==> config.mk <==
export PLATFORM = ihp-sg13g2
export DESIGN_NAME = button_round_ctrl
export DESIGN_NICKNAME = d
export VERILOG_FILES = /design/src/rtl/button_round_ctrl.sv
export SDC_FILE = /design/constraint.sdc
export NUM_CORES = 1
export LEC_CHECK = 0
export BUFFER_PORTS_ARGS = -buffer_cell sg13g2_buf_4
export CORE_ASPECT_RATIO = 1.25
export CORE_UTILIZATION = 55
export CTS_CLUSTER_DIAMETER = 30
export DETAILED_ROUTE_END_ITERATION = 16
export PLACE_DENSITY = 0.78
export SLEW_MARGIN = 20
export SYNTH_ARGS = -nofsm -noshare
export SYNTH_HDL_FRONTEND = slang
export SYNTH_SLANG_ARGS = --single-unit
==> constraint.sdc <==
create_clock -name i_clk -period 1.5 [get_ports i_clk]
set_clock_uncertainty 0.05 [all_clocks]
set_input_delay 0.075 -clock i_clk [delete_from_list [all_inputs] [get_ports i_clk]]
set_output_delay 0.075 -clock i_clk [all_outputs]
set_load 0.03 [all_outputs]
==> src/rtl/button_round_ctrl.sv <==
// Round controller for a button game: arms a set of buttons, blinks a shared
// sparkle signal while waiting, and reports the first masked selection, a
// timeout, or an abort from the reed switch.
module button_round_ctrl #(
    parameter int unsigned N_BTN       = 4,
    parameter int unsigned SPARKLE_DIV = 12500000,
    parameter int unsigned TIMEOUT     = 500000000
) (
    input  logic                                      i_clk,
    input  logic                                      i_rst_n,
    input  logic                                      i_start,
    input  logic [N_BTN-1:0]                          i_mask,
    input  logic [N_BTN-1:0]                          i_select,
    input  logic                                      i_abort,
    input  logic                                      i_ready,
    output logic [N_BTN-1:0]                          o_exist,
    output logic                                      o_sparkle,
    output logic                                      o_busy,
    output logic                                      o_valid,
    output logic [((N_BTN > 1) ? $clog2(N_BTN) : 1)-1:0] o_choice,
    output logic                                      o_timeout,
    output logic                                      o_abort
);

    localparam int unsigned CW = (N_BTN > 1) ? $clog2(N_BTN) : 1;
    localparam int unsigned SW = (SPARKLE_DIV > 1) ? $clog2(SPARKLE_DIV) : 1;

    typedef enum logic [1:0] {
        S_IDLE   = 2'd0,
        S_WAIT   = 2'd1,
        S_REPORT = 2'd2
    } state_t;

    state_t           state_q,   state_d;
    logic [N_BTN-1:0] mask_q,    mask_d;
    logic [31:0]      timer_q,   timer_d;
    logic [SW-1:0]    spk_cnt_q, spk_cnt_d;
    logic             sparkle_q, sparkle_d;
    logic [N_BTN-1:0] exist_q,   exist_d;
    logic             busy_q,    busy_d;
    logic             valid_q,   valid_d;
    logic [CW-1:0]    choice_q,  choice_d;
    logic             timeout_q, timeout_d;
    logic             abort_q,   abort_d;

    logic [N_BTN-1:0] hit;
    logic [CW-1:0]    sel_idx;

    // Masked selection and its lowest set index (priority encoder).
    always_comb begin
        hit     = i_select & mask_q;
        sel_idx = '0;
        for (int unsigned i = N_BTN; i > 0; i--) begin
            if (hit[i-1]) begin
                sel_idx = CW'(i - 1);
            end
        end
    end

    // Next-state and registered-output logic; select beats abort beats timeout.
    always_comb begin
        state_d   = state_q;
        mask_d    = mask_q;
        timer_d   = timer_q;
        spk_cnt_d = spk_cnt_q;
        sparkle_d = sparkle_q;
        valid_d   = valid_q;
        choice_d  = choice_q;
        timeout_d = timeout_q;
        abort_d   = 1'b0;

        case (state_q)
            S_IDLE: begin
                if (i_start && (|i_mask)) begin
                    state_d   = S_WAIT;
                    mask_d    = i_mask;
                    timer_d   = '0;
                    spk_cnt_d = '0;
                    sparkle_d = 1'b1;
                end
            end
            S_WAIT: begin
                if (|hit) begin
                    state_d   = S_REPORT;
                    valid_d   = 1'b1;
                    choice_d  = sel_idx;
                    timeout_d = 1'b0;
                end else if (i_abort) begin
                    state_d = S_IDLE;
                    abort_d = 1'b1;
                end else if (timer_q == 32'(TIMEOUT - 1)) begin
                    state_d   = S_REPORT;
                    valid_d   = 1'b1;
                    choice_d  = '0;
                    timeout_d = 1'b1;
                end else begin
                    timer_d = timer_q + 32'd1;
                    if (spk_cnt_q == SW'(SPARKLE_DIV - 1)) begin
                        spk_cnt_d = '0;
                        sparkle_d = ~sparkle_q;
                    end else begin
                        spk_cnt_d = spk_cnt_q + SW'(1);
                    end
                end
            end
            S_REPORT: begin
                if (i_ready) begin
                    state_d   = S_IDLE;
                    valid_d   = 1'b0;
                    choice_d  = '0;
                    timeout_d = 1'b0;
                end
            end
            default: begin
                state_d = S_IDLE;
                valid_d = 1'b0;
            end
        endcase

        // Outputs tied to the state being entered so they stay registered.
        exist_d = (state_d == S_WAIT) ? mask_d : '0;
        if (state_d != S_WAIT) begin
            sparkle_d = 1'b0;
        end
        busy_d = (state_d != S_IDLE);
    end

    // State and output registers with synchronous active-low reset.
    always_ff @(posedge i_clk) begin
        if (!i_rst_n) begin
            state_q   <= S_IDLE;
            mask_q    <= '0;
            timer_q   <= '0;
            spk_cnt_q <= '0;
            sparkle_q <= 1'b0;
            exist_q   <= '0;
            busy_q    <= 1'b0;
            valid_q   <= 1'b0;
            choice_q  <= '0;
            timeout_q <= 1'b0;
            abort_q   <= 1'b0;
        end else begin
            state_q   <= state_d;
            mask_q    <= mask_d;
            timer_q   <= timer_d;
            spk_cnt_q <= spk_cnt_d;
            sparkle_q <= sparkle_d;
            exist_q   <= exist_d;
            busy_q    <= busy_d;
            valid_q   <= valid_d;
            choice_q  <= choice_d;
            timeout_q <= timeout_d;
            abort_q   <= abort_d;
        end
    end

    assign o_exist   = exist_q;
    assign o_sparkle = sparkle_q;
    assign o_busy    = busy_q;
    assign o_valid   = valid_q;
    assign o_choice  = choice_q;
    assign o_timeout = timeout_q;
    assign o_abort   = abort_q;

endmodule

Word level (Yosys, flattened, before mapping)
Cells that the tools add are included.
W data, S select, Z words.
{"block": "word_totals", "elab_cells": 88, "in_bits": 13, "reg_bits": 73}
{"block": "op_classes", "add_sub_neg": 2, "n_reduce_logical": 14, "eq_ne": 14, "muxes": 42, "n_bitwise": 5}
{"cell": "$mux W32", "count": 4}
{"cell": "$mux W24", "count": 5}
{"cell": "$pmux W32 S2", "count": 1}
{"cell": "$pmux W24 S2", "count": 1}
{"cell": "$add A32 B1 Y32 const B", "count": 1}
{"cell": "$eq A32 B29 Y1 const B", "count": 1}
{"cell": "$mux W2", "count": 13}
{"cell": "$add A24 B1 Y24 const B", "count": 1}
{"cell": "$eq A24 B24 Y1 const B", "count": 1}
{"cell": "$ne A2 B2 Y1 const B", "count": 6}
{"cell": "$mux W1", "count": 11}
{"cell": "$mux W4", "count": 2}
{"cell": "$reduce_and A4 Y1", "count": 2}
{"cell": "$reduce_or A4 Y1", "count": 2}
{"cell": "$ne A3 B3 Y1 const B", "count": 2}
{"cell": "$pmux W2 S3", "count": 1}
{"cell": "$reduce_and A6 Y1", "count": 1}
{"cell": "$reduce_bool A2 Y1", "count": 3}
{"cell": "$reduce_or A6 Y1", "count": 1}
{"cell": "$reduce_and A5 Y1", "count": 1}
{"cell": "$and A4 B4 Y4", "count": 1}
{"cell": "$eq A2 B1 Y1 const B", "count": 2}
{"cell": "$not A1 Y1", "count": 4}
{"cell": "$pmux W1 S2", "count": 2}
{"cell": "other kinds (8)", "count": 8}

Logic depth before layout (Yosys ltp)
Gate-level depths: netlist of run 1.
{"block": "depth", "depth_word": 7, "mapped_depth": 10, "depth_no_buf": 6}

Worst setup path after synthesis of run 1
Ideal clock, no wire load.
{"block": "synth_timing", "path_type": "register to register", "start": "register timer_q[12]", "end": "register timer_q[26]", "n_path_buf": 3, "synth_period_minus_slack_ps": 1481, "path_stages_with_launch": 10, "setup_time_ps": 121, "required_ps": 1329, "arrival_ps": 1310, "slack_ps": 19, "path_cell_list": "dfrbpq_1 > buf_2 > or4_1 > or4_1 > nor4_2 > or2_1 > buf_4 > buf_8 > nand3_1 > nand3_1"}
{"block": "synth_between", "elab_chain_cells": 5}
{"element": "start, declared", "line": "36", "rtl": "logic [31:0] timer_q, timer_d;"}
{"element": "start signal, assigned", "line": "145", "rtl": "timer_q <= timer_d;"}
{"element": "$add A32 B1 Y32", "line": "97", "rtl": "timer_d = timer_q + 32'd1;"}
{"element": "$mux W32", "line": "91", "rtl": "end else if (timer_q == 32'(TIMEOUT - 1)) begin"}
{"element": "$mux W32", "line": "88", "rtl": "end else if (i_abort) begin"}
{"element": "$mux W32", "line": "83", "rtl": "if (|hit) begin"}
{"element": "$pmux W32 S2", "line": "72", "rtl": "case (state_q)"}
Several ways; a longest one is shown, not always the timed one. The select of a mux whose other input is x is not followed.
A chain may end at the register's enable or synchronous reset.

Worst setup path after layout of run 1
{"block": "layout_timing", "start": "register timer_q[12]", "end": "register timer_q[23]"}
The elaborated chain is that of the path after synthesis.

==> reports/qor.yml, run 1 <==
nFillCells: 576
finalSetupTns_ns: -0.0914
wl_per_cell_microns: 22.6
cts_buffers: 17
grt_antenna_before_repair: 0
ys_seq_area_share_pct: 47.5
critPathMaxFanout: 6
htree_num_levels: 4
vias: 4122
cpLargestDelayFamily: "simple AND/OR/NAND/NOR gates"
drive_gt1_share_pct: 15.2
core_area_sq_mm: 0.0134
worstPathArrival_ns: 1.68
slew_headroom_pct: 89.5
drc: 0
worstSetupPathType: "reg2reg"
holdPathStages: 6
hold_class: "in2reg"
grt_pass1_vias: 3744
globalRouteTotalUtil_pct: 8.58
pre_cts_slack_ns: -0.122
syn-cell-area_sq_mm: 0.00752
fin_crit_ns: 1.52
slowest_delay_ns: 0.23
drv_fanout: 1
failed_checks: "fanout limit, setup timing"
synth_cells: 485
cts.sinks: 73
power_density_mw_per_mm2: 443
cp.required_ns: 1.66
antenna-diode-count: 0
avgViaCountPerCell: 6.13
nNetsFinal: 680
ios: 24
cp_slowest_cell: "or4_1"
timing.final.crit_share_pct: 102
n_tap_cell: 0
r2r.worst_path.cells: 10
worstMarginPinSlew_ns: 0.263
first_pass_iters: 6
drt_iter0_markers: 324
ys_warn_count: 1
cp-start-kind: "register"
grt_max_degree: 17
clk_latency_ns: 0.33
setup_viol_count_final: 9
dieArea_sq_mm: 0.0231
root_buffer: "buf_4"
grt-ovfl-total: 0
status: "finished with violations"
r2r-end: "timer_q[23]$_SDFFE_PN0P_"
die_y_microns: 166
ir_worst_vdd_mv: 3.43
crit_chain: "or4_1 > or4_1 > buf_2 > nor3_2 > buf_1 > nor2_2 > buf_8 > buf_2 > nand4_1 > nand3_1"
cp-end-kind: "register"
synth_cell_type_count: 31
r2r_start: "timer_q[12]$_SDFFE_PN0P_"
leakage_nw: 287
port_buffers: 23
area_growth_syn_to_layout_pct: 30.2
ctsLongestPathBuffers: 2
report.final.slew_viol_count: 0
synth.avg_cell_area_sq_um: 15.5
rows: 34
ant_nets: 0
grt_pass1_wl_microns: 23000
worst_slack_ns: -0.0231
cts_tree: "built"
cts.clk_slew.worst_paths_ns: 0.03
rsz0062_at_grt: "yes"
routed_wl_microns: 15200
synth-seq-cells: 73
crit_buf_inv: 4
gp_congestion: 0.445
finalHoldViolCount: 0
die_w_microns: 140
rrSetupSlack_ns: -0.02
hpwl_microns: 11000
min_to: "o_choice[0]$_SDFFE_PN0P_"
fmax_mhz: 657
cap_viol_max_count: 0
hp-start: "i_select[3]"
initial_core_util_pct: 56.2
[tightest hold or removal path: cells and delay by family]
kind / cells / cell delay [ns]
compound gates: 1 / 0.04
simple gates: 4 / 0.19
buf+inv: 1 / 0.06
[sequential cells by signal, indices dropped and copies added, names as in the netlist, 2 cells and up]
signal / count
o_choice: 2
mask_q: 4
o_exist: 4
state_q: 2
timer_q: 32
spk_cnt_q: 24
[timing repair]
| item | CTS | global route |
|---|---|---|
| endpoints found under the hold margin | 16 | 0 |
| endpoints found under the setup margin | 35 | 54 |
| hold buffers | 7 | 0 |
| setup buffers | 4 | 17 |
| resized for setup | 6 | 52 |
| pin swaps | 4 | 34 |
[logic make-up (layout without fill, tap and decap cells)]
kind of cell / Yosys count / in the layout / share of synthesized area [%]
compound gates: 76 / 76 / 9.89
flops: 73 / 73 / 47.5
other cells: 1 / 73 / 0.0965
buf+inv: 63 / 178 / 6.20
xor+xnor: 26 / 26 / 5.02
mux: 4 / 4 / 0.965
simple gates: 242 / 242 / 30.3
[cell type report]
cell class                      instances  area, sq um  area share (%)
Sequential cell                        73         3580            36.6
Clock buffer                           17          392            4.00
Clock inverter                          7         38.1           0.389
Multi-Input combinational cell        348         3680            37.6
Tie cell                               73          530            5.41
Inverter                               23          125            1.28
Timing Repair Buffer                  131         1450            14.8
[how the worst max path moves through the flow]
| stage | start | endpoint | slack, ns | depth (start not counted) |
|---|---|---|---|---|
| 2_1_floorplan | timer_q[12]$_SDFFE_PN0P_ | timer_q[26]$_SDFFE_PN0P_ | 0.02 | 9 |
| 3_5_place_dp | mask_q[2]$_SDFF_PN0_ | timer_q[22]$_SDFFE_PN0P_ | -0.12 | 7 |
| 5_1_grt | timer_q[12]$_SDFFE_PN0P_ | o_choice[1]$_SDFFE_PN0P_ | -0.11 | 7 |
| 3_3_place_gp | mask_q[2]$_SDFF_PN0_ | timer_q[22]$_SDFFE_PN0P_ | -0.11 | 7 |
| 6_report | timer_q[12]$_SDFFE_PN0P_ | timer_q[23]$_SDFFE_PN0P_ | -0.02 | 10 |
| 4_1_cts | timer_q[12]$_SDFFE_PN0P_ | o_choice[1]$_SDFFE_PN0P_ | 0.009 | 7 |
[synth_stat cells]
master | instances | area [sq um]
a21o_1 | 6 | 76.2
a21oi_1 | 32 | 290
a221oi_1 | 4 | 58.1
a22oi_1 | 6 | 65.1
and2_1 | 13 | 118
and3_1 | 8 | 102
and4_1 | 7 | 102
buf_1 | 29 | 210
buf_2 | 7 | 63.5
buf_4 | 3 | 43.5
buf_8 | 1 | 23.6
dfrbpq_1 | 73 | 3580
inv_1 | 23 | 125
mux2_1 | 4 | 72.6
nand2_1 | 34 | 247
nand2b_1 | 4 | 36.3
nand3_1 | 26 | 236
nand3b_1 | 9 | 114
nand4_1 | 26 | 283
nor2_1 | 56 | 406
nor2b_1 | 6 | 54.4
nor3_1 | 19 | 172
nor3_2 | 2 | 32.7
nor4_1 | 21 | 229
nor4_2 | 1 | 21.8
o21ai_1 | 28 | 254
or2_1 | 3 | 27.2
or3_1 | 2 | 25.4
or4_1 | 5 | 72.6
tiehi | 1 | 7.26
xnor2_1 | 26 | 377
[through the flow]
stage / power, mW / hold slack (ns) / instances / area, sq um / utilization [%]
after floorplan: 2.85 / 0.119 / 557 / 8050 / -
after global placement: 2.95 / 0.206 / 621 / 8670 / 64.8
after detailed placement: 2.96 / 0.203 / 623 / 8690 / 64.9
after CTS: 4.32 / 0.00335 / 658 / 9300 / 69.4
after global routing: 4.49 / 0.0203 / 672 / 9800 / 73.2
final: 4.34 / 0.0245 / 672 / 9800 / 73.2
[cell usage in the layout, fill, tap and decap left out, types with 28 or more instances in the layout]
cell and count:
a21oi_1 29, nor2_1 53, o21ai_1 28, buf_1 74
tiehi 73, buf_4 31, inv_1 30, nand2_1 32
dfrbpq_1 70
[metal layers]
metal | global-route usage, % | wire, microns | vias to the layer above
Metal1 | - | - | 2067
Metal2 | 24.1 | 8590 | 1864
Metal3 | 11.5 | 5590 | 187
Metal4 | 0.177 | 958 | 4
Metal5 | 0 | 29 | -
[where the power goes]
| part | internal (mW) | switching (mW) |
|---|---|---|
| Clock | 0.816 | 0.522 |
| Combinational | 0.140 | 0.187 |
| Sequential | 2.67 | 0.00973 |
| Total | 3.62 | 0.719 |
Power figures use the tool's default switching activity.
==> run 2: changes to the inputs <==
Settings changed: CORE_ASPECT_RATIO 1.25 to 1.1, CORE_UTILIZATION 55 to 60, PLACE_DENSITY 0.78 to 0.81.
Clock period 1.5 ns to 2 ns, I/O delays scaled along.
==> reports/qor.yml, run 2 (synthesis gave the netlist of run 1 again) <==
port_buffers: 23  # unchanged
grt_pass1_wl_microns: 22500  # was 23000 microns
n_tap_cell: 0  # unchanged
die_y_microns: 152  # was 166 microns
ir_worst_vdd_mv: 3.43  # about the same
die_w_microns: 142  # was 140 microns
root_buffer: "buf_4"  # unchanged
top_register: "timer_q"  # unchanged
gp_congestion: 0.441  # was 0.445
ant_nets: 0  # unchanged
worstMarginPinSlew_ns: 0.298  # was 0.263 ns
min_to: "o_choice[0]$_SDFFE_PN0P_"  # unchanged
fin_area_sq_mm: 0.00883  # was 0.00980 sq mm
ios: 24  # unchanged
cts.sinks: 73  # unchanged
timing.final.crit_share_pct: 87.0  # was 102%
failed_checks: "fanout limit"  # was fanout limit, setup timing
htree_num_levels: 4  # unchanged
dieArea_sq_mm: 0.0216  # was 0.0231 sq mm
route.metal4.wl_microns: 1060  # was 958 microns
hold_class: "in2reg"  # unchanged
first_pass_iters: 5  # was 6
cap_viol_max_count: 0  # unchanged
cp-end-kind: "register"  # unchanged
grt_max_degree: 17  # unchanged
r2r.worst_path.cells: 8  # was 10
initial_core_util_pct: 62.5  # was 56.2%
drive_gt1_share_pct: 7.30  # was 15.2%
cpMostUsedCell: "buf_1"
globalRouteTotalUtil_pct: 9.05  # was 8.58%
vias: 3836  # was 4122
cts_tree: "built"  # unchanged
drv_fanout: 1  # unchanged
r2r-end: "timer_q[7]$_SDFFE_PN0P_"  # was timer_q[23]$_SDFFE_PN0P_
core_area_sq_mm: 0.0120  # was 0.0134 sq mm
fin_crit_ns: 1.74  # was 1.52 ns
grt-ovfl-total: 0  # unchanged
layout_common_cells: "dfrbpq_1, tiehi, nor2_1"  # was buf_1, tiehi, dfrbpq_1
clk_latency_ns: 0.34  # was 0.33 ns
avgViaCountPerCell: 6.36  # was 6.13
drt_iter0_markers: 311  # was 324
worstSetupPathType: "reg2reg"  # unchanged
finalSetupTns_ns: 0  # was -0.0914 ns
status: "finished with violations"  # unchanged
fmax_mhz: 575  # was 657 MHz
metal2Wirelength_microns: 6970  # was 8590 microns
cp.required_ns: 2.16  # was 1.66 ns
routed_wl_microns: 13400  # was 15200 microns
wl_per_cell_microns: 22.3  # was 22.6 microns
hpwl_microns: 10400  # was 11000 microns
dpl_cell_area_sq_mm: 0.00829  # was 0.00869 sq mm
r2r_start: "timer_q[13]$_SDFFE_PN0P_"  # was timer_q[12]$_SDFFE_PN0P_
drc: 0  # unchanged
hp-start: "i_select[3]"  # unchanged
grt_antenna_before_repair: 0  # unchanged
ctsLongestPathBuffers: 2  # unchanged
rrSetupSlack_ns: 0.26  # was -0.02 ns
power_density_mw_per_mm2: 363  # was 443 mW/mm^2
rows: 30  # was 34
crit_chain: "nand3_1 > or4_1 > nor4_2 > buf_1 > buf_1 > nor4_1 > xnor2_1 > nor2_1"  # was or4_1 > or4_1 > buf_2 > nor3_2 > buf_1 > nor2_2 > buf_8 > buf_2 > nand4_1 > nand3_1
holdPathStages: 6  # unchanged
cts_buffers: 17  # unchanged
antenna-diode-count: 0  # unchanged
slowest_delay_ns: 0.29  # was 0.23 ns
area_growth_syn_to_layout_pct: 17.4  # was 30.2%
finalHoldViolCount: 0  # unchanged
critPathMaxFanout: 8  # was 6
cp_slowest_cell: "or4_1"  # unchanged
grt_pass1_vias: 3676  # was 3744
route.metal3.wl_microns: 5360  # was 5590 microns
nNetsFinal: 611  # was 680
largest_reg_flops: 32  # unchanged
leakage_nw: 241  # was 287 nW
worstPathArrival_ns: 1.90  # was 1.68 ns
largestRegisters: "timer_q x32, spk_cnt_q x24"  # unchanged
cts.clk_slew.worst_paths_ns: 0.03  # about the same
cp-start-kind: "register"  # unchanged
slew_headroom_pct: 88.1  # was 89.5%
report.final.slew_viol_count: 0  # unchanged
rsz0062_at_grt: "no"  # was yes
setup_viol_count_final: 0  # was 9
## run 2: cell count changes in the layout (fill, tap and decap cells not counted), sizes merged
| cell | delta |
|---|---|
| buf | -69 |
## run 2: cell type report
class | count | area [sq um]
flip-flops and latches | 73 | 3580
fillers | 569 | 3200
multi-input cells | 348 | 3470
clock inverters | 7 | 38.1
clock buffers | 17 | 392
tie cells | 73 | 530
inverters | 23 | 125
repair buffers | 62 | 697
## run 2: worst max-delay path by stage
stage,end,from,slack (ns),depth (start not counted)
final,timer_q[7]$_SDFFE_PN0P_,timer_q[13]$_SDFFE_PN0P_,0.26,8
after global routing,timer_q[18]$_SDFFE_PN0P_,timer_q[13]$_SDFFE_PN0P_,0.12,8
after CTS,timer_q[7]$_SDFFE_PN0P_,timer_q[13]$_SDFFE_PN0P_,0.26,8
after detailed placement,timer_q[7]$_SDFFE_PN0P_,timer_q[13]$_SDFFE_PN0P_,0.29,8
after global placement,timer_q[20]$_SDFFE_PN0P_,timer_q[13]$_SDFFE_PN0P_,0.36,8
after floorplan,timer_q[26]$_SDFFE_PN0P_,timer_q[12]$_SDFFE_PN0P_,0.52,9
## run 2: metrics by stage
| stage | worst slack, ns | utilization, % | power (mW) | instances | hold slack (ns) |
|---|---|---|---|---|---|
| finish | 0.260 | 73.4 | 3.20 | 603 | 0.0224 |
| global route | 0.120 | 73.4 | 3.32 | 603 | 0.0161 |
| CTS | 0.255 | 73.4 | 3.22 | 603 | 0.00946 |
| detailed placement | 0.289 | 68.9 | 2.20 | 572 | 0.230 |
| global placement | 0.357 | 68.9 | 2.20 | 572 | 0.227 |
| floorplan | 0.519 | - | 2.14 | 557 | 0.144 |
## run 2: worst max-delay path: cells and delay by family, from the launching register on
family | cells | cell delay (ns)
AND/OR/NAND/NOR | 5 | 0.88
XOR/XNOR | 1 | 0.10
buffers and inverters | 2 | 0.36
flip-flops | 1 | 0.23
## run 2: where the power goes
group          total, mW  switching (mW)  internal (mW)
combinational      0.190           0.123         0.0667
sequential          2.01         0.00868           2.00
clock               1.01           0.391          0.614
## run 2: metal layers
| layer | vias up | share of wire (%) | global-route usage [%] |
|---|---|---|---|
| Metal1 | 1918 | - | - |
| Metal2 | 1691 | 52 | 24.2 |
| Metal3 | 225 | 40 | 12.6 |
| Metal4 | 2 | 7.9 | 0.605 |
| Metal5 | - | 0.22 | 0 |
## run 2: what timing repair did
action	in CTS	in global routing
hold buffers	7	0
hold endpoints to repair	14	0
resized for setup	0	0
setup buffers	0	0
==> run 3: changes to the inputs <==
Settings changed: REMOVE_ABC_BUFFERS set to 1, SKIP_LAST_GASP set to 1.
==> reports/qor.yml, run 3 (synthesis gave the netlist of run 1 again) <==
multi_input_comb_area_sq_mm: 0.00347  # unchanged
htree_num_levels: 4  # unchanged
slew_headroom_pct: 86.4  # was 88.1%
drc: 0  # unchanged
hold_class: "in2reg"  # unchanged
status: "finished with violations"  # unchanged
wl_per_cell_microns: 22.0  # was 22.3 microns
top_register: "timer_q"  # unchanged
metal2Wirelength_microns: 7350  # was 6970 microns
die_y_microns: 152  # unchanged
grt-ovfl-total: 0  # unchanged
path_depth: 8  # unchanged
finalHoldViolCount: 0  # unchanged
holdPathStages: 6  # unchanged
worstPathArrival_ns: 1.98  # was 1.90 ns
leakage_nw: 245  # was 241 nW
grt_antenna_before_repair: 0  # unchanged
largest_reg_flops: 32  # unchanged
crit_buf_inv: 2  # unchanged
crit_chain: "nand3_1 > or4_1 > nor4_2 > buf_1 > buf_1 > nor4_1 > xnor2_1 > nor2_1"  # unchanged
cp.required_ns: 2.16  # about the same
nFillCells: 543  # was 569
failed_checks: "fanout limit"  # unchanged
port_buffers: 23  # unchanged
cp_slowest_cell: "or4_1"  # unchanged
ctsLongestPathBuffers: 2  # unchanged
drv_fanout: 1  # unchanged
core_area_sq_mm: 0.0120  # unchanged
utilization_pct: 73.4  # about the same
n_tap_cell: 0  # unchanged
first_pass_iters: 4  # was 5
cp-start-kind: "register"  # unchanged
route.metal3.wl_microns: 5280  # was 5360 microns
avgViaCountPerCell: 6.20  # was 6.36
cpMostUsedCell: "buf_1"  # unchanged
vias: 3751  # was 3836
grt_max_degree: 17  # unchanged
cpLargestDelayFamily: "simple AND/OR/NAND/NOR gates"  # unchanged
cts_tree: "built"  # unchanged
root_buffer: "buf_4"  # unchanged
register_area_sq_mm: 0.00358  # unchanged
report.final.slew_viol_count: 0  # unchanged
cts_buffers: 17  # unchanged
routed_wl_microns: 13300  # was 13400 microns
ir_worst_vdd_mv: 4.38  # was 3.43 mV
power_mw: 3.20  # about the same
drt_iter0_markers: 288  # was 311
hold_slack_ns: 0.0366  # was 0.0224 ns
grt_pass1_vias: 3611  # was 3676
route.metal4.wl_microns: 696  # was 1060 microns
hpwl_microns: 9960  # was 10400 microns
worstMarginPinSlew_ns: 0.340  # was 0.298 ns
slowest_delay_ns: 0.30  # was 0.29 ns
clk_latency_ns: 0.33  # was 0.34 ns
ios: 24  # unchanged
antenna-diode-count: 0  # unchanged
gp_congestion: 0.436  # was 0.441
layout_common_cells: "dfrbpq_1, tiehi, nor2_1"  # unchanged
drive_gt1_share_pct: 7.11  # was 7.30%
cap_viol_max_count: 0  # unchanged
die_w_microns: 142  # unchanged
worst_slack_ns: 0.180  # was 0.260 ns
fin_area_sq_mm: 0.00883  # about the same
ant_nets: 0  # unchanged
setup_viol_count_final: 0  # unchanged
cp-end-kind: "register"  # unchanged
r2r.worst_path.cells: 8  # unchanged
timing.final.crit_share_pct: 91.0  # was 87.0%
dpl_cell_area_sq_mm: 0.00826  # was 0.00829 sq mm
globalRouteTotalUtil_pct: 8.77  # was 9.05%
area_growth_syn_to_layout_pct: 17.4  # about the same
cts.sinks: 73  # unchanged
fin_crit_ns: 1.82  # was 1.74 ns
fmax_mhz: 549  # was 575 MHz
initial_core_util_pct: 62.5  # unchanged
dieArea_sq_mm: 0.0216  # unchanged
critPathMaxFanout: 8  # unchanged
worstSetupPathType: "reg2reg"  # unchanged
grt_pass1_wl_microns: 22100  # was 22500 microns
pre_cts_slack_ns: 0.197  # was 0.289 ns
power_density_mw_per_mm2: 362  # was 363 mW/mm^2
cts.clk_slew.worst_paths_ns: 0.03  # about the same
largestRegisters: "timer_q x32, spk_cnt_q x24"  # unchanged
rows: 30  # unchanged
nNetsFinal: 613  # was 611
## run 3: final cells by class
| type | count | share of cell area (%) |
|---|---|---|
| clock buffer | 17 | 4.44 |
| clock inverter | 7 | 0.432 |
| inverter | 23 | 1.42 |
| multi-input combinational | 348 | 39.3 |
| sequential | 73 | 40.5 |
| tie | 73 | 6.00 |
| timing repair buffer | 64 | 7.87 |
## run 3: worst min-delay path: cells and delay by family
kind                   cells  cell delay [ns]
buffers and inverters      1             0.06
AO/OA/AOI/OAI              1             0.03
AND/OR/NAND/NOR            4             0.19
## run 3: repair_timing
action	CTS	global route
setup buffers	0	4
gates resized for setup	0	0
setup endpoints to repair	0	2
hold endpoints to repair	14	0
hold buffers	7	0
## run 3: per-stage QoR
stage / instances / setup TNS (ns)
final: 605 / 0
after global placement: 570 / 0
after floorplan: 517 / 0
after detailed placement: 570 / 0
after CTS: 601 / 0
after global routing: 605 / -0.0210
## run 3: path summary, 6_finish.rpt
| check | startpoint | endpoint | slack (ns) |
|---|---|---|---|
| hold / removal | i_select[3] | o_choice[0]$_SDFFE_PN0P_ | 0.04 |
| setup / recovery | timer_q[10]$_SDFFE_PN0P_ | timer_q[21]$_SDFFE_PN0P_ | 0.18 |
| setup reg to reg | timer_q[10]$_SDFFE_PN0P_ | timer_q[21]$_SDFFE_PN0P_ | 0.18 |
| hold reg to reg | o_choice[1]$_SDFFE_PN0P_ | o_choice[1]$_SDFFE_PN0P_ | 0.24 |
## run 3: power by group
part / total (mW) / switching [mW] / internal (mW)
combinational: 0.183 / 0.121 / 0.0620
sequential: 2.01 / 0.00910 / 2.00
clock: 1.01 / 0.394 / 0.613
## run 3: routing by layer
metal | part of all wire (%) | global-route usage, % | vias to the layer above
Metal2 | 55 | 23.3 | 1687
Metal1 | - | - | 1920
Metal5 | 0.0075 | 0 | -
Metal4 | 5.2 | 0.146 | 2
Metal3 | 40 | 12.7 | 142
